`src/rtl/button_press_counter.sv`:
```
// Push-button front end: 2-FF synchroniser, debounce FSM, single-cycle PRESS pulse and 8-bit press counter on LED7..LED0.
// Optional auto-repeat while held is enabled by defining AUTO_REPEAT_EN.
module button_press_counter #(
  parameter int DEBOUNCE_CYCLES = 120000,
  parameter int BTN_ACTIVE_LOW  = 0
`ifdef AUTO_REPEAT_EN
  ,
  parameter int REPEAT_DELAY    = 6000000,
  parameter int REPEAT_PERIOD   = 1200000
`endif
) (
  input  logic       CLK,
  input  logic       RST_N,
  input  logic       SW1,
  output logic       PRESS,
  output logic       LED7,
  output logic       LED6,
  output logic       LED5,
  output logic       LED4,
  output logic       LED3,
  output logic       LED2,
  output logic       LED1,
  output logic       LED0,
  output logic [1:0] fsm_state
);

  localparam logic [1:0] IDLE  = 2'd0;
  localparam logic [1:0] DEB_P = 2'd1;
  localparam logic [1:0] HELD  = 2'd2;
  localparam logic [1:0] DEB_R = 2'd3;

  localparam int   DW  = $clog2(DEBOUNCE_CYCLES);
  localparam logic REL = (BTN_ACTIVE_LOW != 0);

  logic          sync1;
  logic          sync2;
  logic          lvl;
  logic [1:0]    state;
  logic [1:0]    state_nxt;
  logic          press_nxt;
  logic [DW-1:0] deb_cnt;
  logic          deb_done;
  logic [7:0]    count;

  // Sync FFs reset to the released pin level so reset never looks like a press.
  always_ff @(posedge CLK or negedge RST_N) begin
    if (!RST_N) begin
      sync1 <= REL;
      sync2 <= REL;
    end else begin
      sync1 <= SW1;
      sync2 <= sync1;
    end
  end

  assign lvl      = sync2 ^ REL;
  assign deb_done = (deb_cnt == DW'(DEBOUNCE_CYCLES - 1));

`ifdef AUTO_REPEAT_EN
  localparam int RMAX = (REPEAT_DELAY > REPEAT_PERIOD) ? REPEAT_DELAY : REPEAT_PERIOD;
  localparam int RW   = (RMAX > 1) ? $clog2(RMAX) : 1;

  logic [RW-1:0] rpt_cnt;
  logic          rpt_first_done;
  logic          rpt_hit;

  assign rpt_hit = rpt_first_done ? (rpt_cnt == RW'(REPEAT_PERIOD - 1))
                                  : (rpt_cnt == RW'(REPEAT_DELAY - 1));

  // Any exit from HELD (and the cycle of entry) restarts the initial delay.
  always_ff @(posedge CLK or negedge RST_N) begin
    if (!RST_N) begin
      rpt_cnt        <= '0;
      rpt_first_done <= 1'b0;
    end else if (state != HELD || state_nxt != HELD) begin
      rpt_cnt        <= '0;
      rpt_first_done <= 1'b0;
    end else if (rpt_hit) begin
      rpt_cnt        <= '0;
      rpt_first_done <= 1'b1;
    end else begin
      rpt_cnt <= rpt_cnt + RW'(1);
    end
  end
`endif

  always_comb begin
    state_nxt = state;
    press_nxt = 1'b0;
    case (state)
      IDLE: begin
        if (lvl) state_nxt = DEB_P;
      end
      DEB_P: begin
        if (!lvl) begin
          state_nxt = IDLE;
        end else if (deb_done) begin
          state_nxt = HELD;
          press_nxt = 1'b1;
        end
      end
      HELD: begin
        if (!lvl) begin
          state_nxt = DEB_R;
        end
`ifdef AUTO_REPEAT_EN
        else if (rpt_hit) begin
          press_nxt = 1'b1;
        end
`endif
      end
      DEB_R: begin
        if (lvl) begin
          state_nxt = HELD;
        end else if (deb_done) begin
          state_nxt = IDLE;
        end
      end
      default: state_nxt = IDLE;
    endcase
  end

  always_ff @(posedge CLK or negedge RST_N) begin
    if (!RST_N) begin
      state   <= IDLE;
      deb_cnt <= '0;
      PRESS   <= 1'b0;
      count   <= 8'd0;
    end else begin
      state <= state_nxt;
      PRESS <= press_nxt;
      if (state_nxt != state) begin
        deb_cnt <= '0;
      end else if (state == DEB_P || state == DEB_R) begin
        deb_cnt <= deb_cnt + DW'(1);
      end
      if (PRESS) count <= count + 8'd1;
    end
  end

  assign {LED7, LED6, LED5, LED4, LED3, LED2, LED1, LED0} = count;
  assign fsm_state = state;

endmodule

```
`config.mk`:
```
export PLATFORM = asap7
export DESIGN_NAME = button_press_counter
export DESIGN_NICKNAME = d
export VERILOG_FILES = /design/src/rtl/button_press_counter.sv
export SDC_FILE = /design/constraint.sdc
export NUM_CORES = 1
export LEC_CHECK = 0
export BUFFER_PORTS_ARGS = -buffer_cell BUFx2_ASAP7_75t_R
export CAP_MARGIN = 20
export CORE_MARGIN = 2
export CORE_UTILIZATION = 55
export CORNER = TC
export DETAILED_ROUTE_END_ITERATION = 10
export HOLD_SLACK_MARGIN = 10.0
export PLACE_DENSITY = 0.76
export SYNTH_ARGS = -nofsm -noshare
export SYNTH_HDL_FRONTEND = slang
export SYNTH_SLANG_ARGS = --single-unit
```
`constraint.sdc`:
```
# times in ps, capacitances in fF
create_clock -name CLK -period 770 [get_ports CLK]
set_input_delay 77 -clock CLK [delete_from_list [all_inputs] [get_ports CLK]]
set_output_delay 77 -clock CLK [all_outputs]
set_load 1 [all_outputs]
```
==> metrics, run 1 <==
Avg Cell Area, Syn 0.1614 um2; Comb power frac 0.100; clock latency on the worst-skew pair roughly 48 ps; fin crit share 0.3882; reg2reg setup slack ~470 ps; post-synthesis adder-cell area fraction 0; PortBufs 13; postcts setup bufs 0; status finished clean; I/O pin total 14; critical path cell sequence OR4x1 -> NOR3x1 -> AND4x2 -> NOR2x2 -> OA211x2; RePlAce Congestion 0.4939; RSZ-0062 raised after global routing no; dpl ws 482.7 ps; nets@finish 180; Crit. End Element flip-flop; yosys warns 1; clock sink count 30; fraction of layout cells with a size suffix above 1 0.2938; Async S/R FF share, synth 1.000; Site Rows 22; Worst EP arrival approximately 340 ps; cts repair resizes 0; max incr delay on CP roughly 81 ps; final hold violations 0; Via density between 5 and 6; number of CTS-inserted buffers 5; min-delay src SW1; Area growth, synth to finish 18.84%; Reg power frac 0.502; worst clock skew 3.944 ps; Max Cap Viol 0; Tot Pwr 57.19 uW; kind of critical path reg -> reg; Tot GR Track Use 0.04014; Hold Path Depth 1; # H-tree levels 2; RR Endpoint deb_cnt[15]; final worst path period need ~300 ps; CTS tree built; Yosys cell types 25; clk slew on worst S/H paths 26 ps; hold crit path type in -> reg; #FFs+latches synth 30; post-DR wirelength/cell approximately 1.4 um; CTS root buf BUFx2; final setup vio count 0; Int Pwr 38.58 uW; Clock Path Buffers 2; xor and xnor area share after synthesis 0.1001; Register-to-Register Path Depth 5; DRC Markers 0; Slew HR 0.5911; Fillers approximately 190; Power per Cell Area between 2000 and 2500 nW/um2; share of total power consumed by net switching 0.3253; remaining antenna violation count 0; hpwl dp 241.8 um; Final TNS setup 0 ps; Top FF cell, synth DFFASRHQNx1; post-synthesis simple-gate area fraction 0.2472; n_diodes 0; iteration-0 DRC count of the detailed router 30; hold slack around 27 ps; largest family of logic cells by synthesized area simple AND/OR/NAND/NOR gates; Worst Tran Pin Value between 100 and 150 ps; startpoint types flip-flop; final WL about 310 um; f_max roughly 3.3 GHz; Worst Path Required around 810 ps; vias in the first global route around 1200; worst setup path startpoint deb_cnt[0]; DR vias 1272; placed insts between 200 and 250; clock share of power 0.397; Max VDD drop about 0.75 mV; 1st-pass router iterations 2; WHS Endpoint sync1; Synth Instances between 100 and 150; Core Area about 36 um2; R2R Path Start deb_cnt[0]; Chip Width 10.15 um; CP max-delay cell DFFASRHQNx1; Synth Cell Area 20.82 um2; M3 Routed Length around 160 um; Final WS setup roughly 470 ps; CTS Hold Bufs 0; cell family with most CP delay simple AND/OR/NAND/NOR gates; Post-Layout Cell Count ~220; Initial Utilization 0.5795; wire length on M2 about 120 um; CP max FO 17; Die ar. around 100 um2; aggregate global routing overflow 0; Worst Path Buf+Inv 0; M4 wire length between 20 and 30 um; Compound-Gate Fraction of Synth Area 0.06232; Slew Limit Fails 0; largest net degree at the start of global routing 31; Leak Pwr between 0.015 and 0.02 uW; register area share after synthesis 0.5462; P_sw 18.60 uW; DIE HEIGHT 10.15 um; first-pass GRT wire length 536 um
==> kinds of logic after synthesis <==
logic type,count (synthesis)
buf+inv,19
other cells,1
simple gates,55
xor+xnor,13
flops,30
compound gates,11
==> cells in the final DEF, fill, tap and decap left out, drive strengths merged <==
master | netlist | final
AND2 | 8 | 8
AND3 | 13 | 13
AND4 | 3 | 3
AO21 | 3 | 3
AO211 | 1 | 1
BUF | 1 | 20
DFFASRHQN | 30 | 30
INV | 18 | 18
NAND2 | 8 | 8
NOR2 | 4 | 4
NOR3 | 1 | 1
OA21 | 1 | 1
OA211 | 1 | 1
OAI21 | 5 | 5
OR2 | 4 | 4
OR3 | 8 | 8
OR4 | 6 | 6
TIEHI | 1 | 30
XNOR2 | 9 | 9
XOR2 | 4 | 4
==> power by group through the flow <==
stage	registers (uW)	logic, uW	clock network (uW)
after floorplan	29.4	4.45	0
after global placement	29.5	5.57	0
after detailed placement	29.5	5.66	0
after CTS	28.7	5.68	23.2
after global routing	28.7	6.10	24.7
final	28.7	5.73	22.7
==> worst reg2reg max path: cells and delay by family (launching register included) <==
kind	cells	stage delay, ps
AOI/OAI and AO/OA	1	56
and+or+nand+nor	4	156
DFF	1	81
==> sequential cells by signal, summed over array words and instances, names as in the netlist <==
name       flops
PRESS          1
count          8
deb_cnt       17
fsm_state      2
lvl            1
sync1          1
==> cell usage after synthesis, types with 2 or more instances <==
cell,count,area (um2)
OAI21x1,5,0.5832
AND2x2,8,0.6998
XNOR2x2,9,1.443
OR4x1,5,0.5103
DFFASRHQNx1,30,11.37
AND3x1,12,1.050
XOR2x2,4,0.6415
NOR2x1,3,0.2624
OR2x2,3,0.2624
AO21x1,3,0.2624
AND4x1,2,0.2041
OR3x1,8,0.6998
INVx1,18,0.7873
NAND2x1,8,0.6998
==> final cells by class <==
type | instances | area [um2] | share of cell area
Timing Repair Buffer | 13 | 0.9477 | 0.03830
Multi-Input combinational cell | 79 | 8.529 | 0.3447
Tap cell | 44 | 1.283 | 0.05186
Clock buffer | 7 | 0.5103 | 0.02062
Inverter | 18 | 0.7873 | 0.03182
Sequential cell | 30 | 11.37 | 0.4596
Tie cell | 30 | 1.312 | 0.05303
==> worst max-delay path by stage <==
| stage | end | slack [ps] | cells after the start |
|---|---|---|---|
| 3_5_place_dp | deb_cnt[16] | 483 | 5 |
| 3_3_place_gp | deb_cnt[16] | 487 | 5 |
| 5_1_grt | deb_cnt[15] | 466 | 5 |
| 4_1_cts | deb_cnt[15] | 475 | 5 |
| 2_1_floorplan | deb_cnt[16] | 493 | 5 |
| 6_report | deb_cnt[15] | 471 | 5 |
==> metrics by stage <==
stage,utilization,cell area [um2]
final,0.6887,24.74
after global routing,0.6887,24.74
after CTS,0.6887,24.74
after detailed placement,0.6745,24.23
after global placement,0.6745,24.23
after floorplan,-,22.09
==> per-layer routing <==
layer / track usage / up-vias / part of all wire
M1: - / 484 / -
M2: 0.07960 / 710 / 0.37
M7: 0 / - / 0
M4: 0.02080 / 14 / 0.080
M3: 0.08242 / 64 / 0.52
M6: 0 / 0 / 0
M5: 0.01318 / 0 / 0.032
Note: power is estimated with default switching activity, not from simulation.
==> run 2: changes to the inputs <==
- ABC_AREA: default -> 1
- clock period: 770 -> 280 ps (I/O delays scaled with it)
==> metrics, run 2 <==
status finished clean; vias in the first global route 1387 (+12%); Yosys top cell by area DFFASRHQNx1; Site Rows 24 (+9.1%); DR vias 1459 (+15%); routing usage on M4 0.01922 (-0.001576); worst clock skew 4.565 ps (+0.6203 ps); PortBufs 13 (unchanged); GRT busiest layer M2; Final TNS setup 0 ps (unchanged); final WL 369 um (+18%); Slew Limit Fails 0 (unchanged); RePlAce Congestion 0.5259 (+6.5%); Slew HR 0.6464 (+0.05526); Biggest register deb_cnt; clock sink count 30 (unchanged); Worst Path Required 314 ps (-499 ps); max reg flops 17 (unchanged); iteration-0 DRC count of the detailed router 16 (-47%); CTS tree built; Avg Cell Area, Syn 0.1532 um2 (-5.1%); Crit. End Element flip-flop; fin crit share 0.9378 (+0.5496); n_diodes 0 (unchanged); Top FF cell, synth DFFASRHQNx1; Synth area leaders DFFASRHQNx1 (46%), NOR2x1 (9.1%), XOR2x2 (7.1%); count leader, synth DFFASRHQNx1; final setup vio count 0 (unchanged); DRC Markers 0 (unchanged); 1st-pass router iterations 2 (unchanged); commonest non-fill, non-tap cells in the layout DFFASRHQNx1 (30), TIEHIx1 (30), NOR2x1 (26), INVx1 (24), BUFx2 (24); hpwl dp 297.3 um (+23%); register area share after synthesis 0.4553 (-0.09088); aggregate global routing overflow 0 (unchanged); Power per Cell Area 6024 nW/um2 (+160%); kind of critical path reg -> reg; I/O pin total 14 (unchanged); Register-to-Register Path Depth 6 (+1); # H-tree levels 2 (unchanged); Via density 5.404 (-6.1%); M2 Track Usage GR 0.08920 (+0.009602); Async S/R FF share, synth 1.000 (unchanged); R2R Path Start fsm_state[1]; Max VDD drop 1.647 mV (+120%); Max Cap Viol 0 (unchanged); Worst path most repeated cell XOR2x2; max incr delay on CP 82 ps (about the same); clk slew on worst S/H paths 30 ps (+4 ps); Synth Instances 163 (+26%); Leak Pwr 0.02006 uW (+21%); RSZ-0062 raised after global routing no; remaining antenna violation count 0 (unchanged); final hold violations 0 (unchanged); Worst Path Buf+Inv 1 (+1); final worst path period need 262.6 ps (-36.36 ps); first-pass GRT wire length 625 um (+17%); CTS root buf BUFx2; Chip Width 10.74 um (+5.8%); Area growth, synth to finish 19.79%; RR Endpoint deb_cnt[15]; top cell type's share of synthesized area 0.4553 (-0.09088); Die ar. 115.3 um2 (+12%); Worst EP arrival 296 ps (-45 ps); cts repair resizes 0 (unchanged); DIE HEIGHT 10.74 um (+5.8%); hold crit path type in -> async; f_max 3.808 GHz (+14%); Worst Tran Pin Value 113.2 ps (-17.68 ps); Core Area 43.04 um2 (+20%); M3 usage 0.08895 (+0.006532); Yosys cell types 27 (+8.0%); Synth Cell Area 24.98 um2 (+20%); CP max-delay cell DFFASRHQNx1; reg2reg setup slack 17 ps (-454 ps); CP max FO 8 (-9); Tot Pwr 180.2 uW (+220%); Tot GR Track Use 0.04326 (+0.003125); clock latency on the worst-skew pair 51 ps (+3 ps); critical path cell sequence XOR2x2 -> XOR2x2 -> AOI21x1 -> BUFx3 -> OAI21x1 -> NOR2x2; #FFs+latches synth 30 (unchanged); startpoint types flip-flop; post-DR wirelength/cell 1.367 um (-3.8%); yosys warns 1 (unchanged); fraction of layout cells with a size suffix above 1 0.3063 (+0.01252); number of CTS-inserted buffers 5 (unchanged); Clock Path Buffers 2 (unchanged); Initial Utilization 0.5803 (+0.0007567); nets@finish 224 (+24%); cell family with most CP delay flip-flops; largest net degree at the start of global routing 27 (-13%); synth cell count leaders DFFASRHQNx1 (30), NOR2x1 (26), INVx1 (24)
==> run 2: cell type report <==
class                   count  area, um2
clock buffers               6     0.5395
repair buffers             23      1.735
flip-flops and latches     30      11.37
fillers                   227      13.12
clock inverters             2     0.1458
inverters                  25      1.108
well taps                  48      1.400
multi-input cells         106      12.31
tie cells                  30      1.312
==> run 2: worst max-delay path by stage <==
| stage | from | to | depth (start not counted) |
|---|---|---|---|
| after floorplan | lvl | deb_cnt[12] | 5 |
| after global placement | deb_cnt[0] | deb_cnt[13] | 7 |
| after detailed placement | fsm_state[1] | deb_cnt[6] | 6 |
| after CTS | fsm_state[1] | deb_cnt[6] | 6 |
| after global routing | fsm_state[1] | deb_cnt[13] | 6 |
| final | fsm_state[1] | deb_cnt[15] | 6 |
==> run 2: metal layers <==
layer	share of wire	vias to the layer above	routed length [um]
M4	0.070	16	26
M1	-	583	-
M6	0	0	0
M5	0.019	0	7
M2	0.38	807	140
M7	0	-	0
M3	0.53	53	195
==> run 2: cells by family after synthesis <==
kind of cell	synth area share
xor gates and xnor gates	0.07764
buffers and inverters	0.05020
DFF	0.4553
and+or+nand+nor	0.3433
other	0.001751
AOI/OAI and AO/OA	0.07180
==> run 2: metrics by stage <==
step	instance area (um2)	instances	hold slack, ps	util	worst slack (ps)
after detailed placement	28.80	256	33.59	0.6690	24.32
after floorplan	26.24	192	6.837	-	31.04
after global routing	29.92	270	18.92	0.6951	8.682
after global placement	28.80	256	33.60	0.6690	26.32
after CTS	29.92	270	20.77	0.6951	16.76
final	29.92	270	19.88	0.6951	17.42
==> run 2: tightest hold or removal path: cells and delay by family <==
| kind | cells | cell delay (ps) |
|---|---|---|
| buf+inv | 3 | 81 |
==> run 2: timing repair <==
item | in CTS | in global routing
hold endpoints to repair | 31 | 0
hold buffers | 6 | 0
setup buffers | 0 | 0
setup endpoints to repair | 0 | 0
==> run 2: where the power goes <==
part	switching [uW]	internal [uW]	total, uW
clock network	44.5	32.9	77.4
logic	15.5	9.27	24.8
registers	2.92	75.2	78.1
total	62.9	117	180
==> run 3: changes to the inputs <==
--- a/config.mk
+++ b/config.mk
@@ -8,3 +8,3 @@
 export ABC_AREA = 1
-export BUFFER_PORTS_ARGS = -buffer_cell BUFx2_ASAP7_75t_R
+export BUFFER_PORTS_ARGS = -buffer_cell BUFx4_ASAP7_75t_R
 export CAP_MARGIN = 20
--- a/constraint.sdc
+++ b/constraint.sdc
@@ -4,2 +4,2 @@
 set_output_delay 28 -clock CLK [all_outputs]
-set_load 1 [all_outputs]
+set_load 2 [all_outputs]
==> metrics, run 3 (synthesized netlist as in run 2, its figures left out) <==
status finished clean; PortBufs 13 (unchanged); kind of critical path reg -> reg; Tot GR Track Use 0.04325 (about the same); n_diodes 0 (unchanged); DR vias 1451 (-0.55%); Max Cap Viol 0 (unchanged); Final WS setup 19.23 ps (+1.808 ps); final hold violations 0 (unchanged); Area growth, synth to finish 21.89%; Fillers 213 (-6.2%); Core Area 43.04 um2 (unchanged); dpl ws 23.04 ps (-1.284 ps); max incr delay on CP 77 ps (-5 ps); f_max 3.835 GHz (+0.69%); Site Rows 24 (unchanged); Max VDD drop 1.939 mV (+18%); Final TNS setup 0 ps (unchanged); Die ar. 115.3 um2 (unchanged); P_sw 59.94 uW (-4.6%); fin crit share 0.9313 (-0.006458); Initial Utilization 0.5803 (unchanged); Chip Width 10.74 um (unchanged); clock share of power 0.478 (+0.049); M4 wire length 21 um (-19%); Leak Pwr 0.02148 uW (+7.1%); DIE HEIGHT 10.74 um (unchanged); post-DR wirelength/cell 1.379 um (+0.92%); CTS root buf BUFx2; critical path cell sequence NOR2x2 -> NAND2x2 -> NOR3x2 -> AOI21x1 -> BUFx3 -> AND3x2; clock latency on the worst-skew pair 50 ps (about the same); final worst path period need 260.8 ps (-1.808 ps); I/O pin total 14 (unchanged); RePlAce Congestion 0.5100 (-3.0%); Power per Cell Area 6528 nW/um2 (+8.4%); Slew Limit Fails 0 (unchanged); DRC Markers 0 (unchanged); Biggest register deb_cnt; CTS tree built; Clock Path Buffers 2 (unchanged); M3 Routed Length 201 um (+3.1%); wire length on M2 140 um (unchanged); remaining antenna violation count 0 (unchanged); Int Pwr 138.8 uW (+18%); iteration-0 DRC count of the detailed router 10 (-6); final setup vio count 0 (unchanged); Via density 5.394 (-0.18%); number of CTS-inserted buffers 5 (unchanged); Slew HR 0.5929 (-0.05350); hold crit path type in -> reg; first-pass GRT wire length 633 um (+1.3%); Worst EP arrival 294 ps (-2 ps); clock sink count 30 (unchanged); max reg flops 17 (unchanged); # H-tree levels 2 (unchanged); vias in the first global route 1399 (+0.87%); hpwl dp 301.6 um (+1.4%); 1st-pass router iterations 3 (+1); worst clock skew 4.144 ps (-0.4207 ps); reg2reg setup slack 19 ps (+2 ps); cts repair resizes 0 (unchanged); Worst Tran Pin Value 130.3 ps (+17.12 ps); share of total power consumed by net switching 0.3016 (-0.04715); largest net degree at the start of global routing 31 (+15%); clk slew on worst S/H paths 28 ps (-2 ps); aggregate global routing overflow 0 (unchanged); CP max FO 6 (-2); commonest non-fill, non-tap cells in the layout DFFASRHQNx1 (30), TIEHIx1 (30), NOR2x1 (26), INVx1 (24), NAND2x1 (18); fraction of layout cells with a size suffix above 1 0.3032 (-0.003139); nets@finish 223 (-0.45%); final WL 371 um (+0.54%); CP max-delay cell DFFASRHQNx1; Worst Path Required 313 ps (about the same); RSZ-0062 raised after global routing no; Comb power frac 0.129 (-0.008); Reg power frac 0.394 (-0.039); startpoint types flip-flop; Crit. End Element flip-flop
## run 3: cell type report
cell class / count / area (um2) / share of cell area
clock buffers: 8 / 0.8894 / 0.02921
inverters: 25 / 1.108 / 0.03640
multi-input cells: 106 / 12.31 / 0.4042
flip-flops and latches: 30 / 11.37 / 0.3736
well taps: 48 / 1.400 / 0.04598
tie cells: 30 / 1.312 / 0.04310
repair buffers: 22 / 2.056 / 0.06753
## run 3: metal layers
metal | track usage | up-vias | part of all wire
M4 | 0.01673 | 18 | 0.057
M6 | 0 | 0 | 0
M1 | - | 581 | -
M2 | 0.08810 | 806 | 0.38
M3 | 0.09086 | 46 | 0.54
M5 | 0.01429 | 0 | 0.019
M7 | 0 | - | 0
## run 3: worst paths after layout
check / start / to / cells past startpoint
worst min register to register: sync1 / lvl / 1
worst max register to register: deb_cnt[0] / deb_cnt[12] / 6
min in group asynchronous: RST_N / count[2] / 3
worst max-delay path: deb_cnt[0] / deb_cnt[12] / 6
max in group asynchronous: RST_N / deb_cnt[6] / 3
worst min-delay path: SW1 / sync1 / 3
## run 3: worst max-delay path, delay by kind of cell, from the launching register on
family | cells | cell delay [ps]
AO/OA/AOI/OAI | 1 | 23
buffers and inverters | 1 | 31
AND/OR/NAND/NOR | 4 | 111
flip-flops | 1 | 77
## run 3: power groups by stage
stage	Combinational, uW	Sequential [uW]	Clock, uW
2_1_floorplan	19.1	80.5	0
3_3_place_gp	24.5	80.7	0
3_5_place_dp	24.6	80.7	0
4_1_cts	25.6	78.2	96.7
5_1_grt	27.1	78.3	100
6_report	25.6	78.2	94.9
## run 3: metrics by stage
step,hold slack [ps],area [um2],power [uW],utilization,cells
finish,16.16,30.44,198.7,0.7073,269
global route,12.24,30.44,205.8,0.7073,269
CTS,14.82,30.44,200.5,0.7073,269
detailed placement,40.62,29.26,105.3,0.6799,257
global placement,40.60,29.26,105.1,0.6799,257
floorplan,6.837,26.24,99.62,-,192
## run 3: what timing repair did
action                    in CTS  in global routing
setup buffers                  0                  0
hold endpoints to repair      31                  0
hold buffers                   4                  0
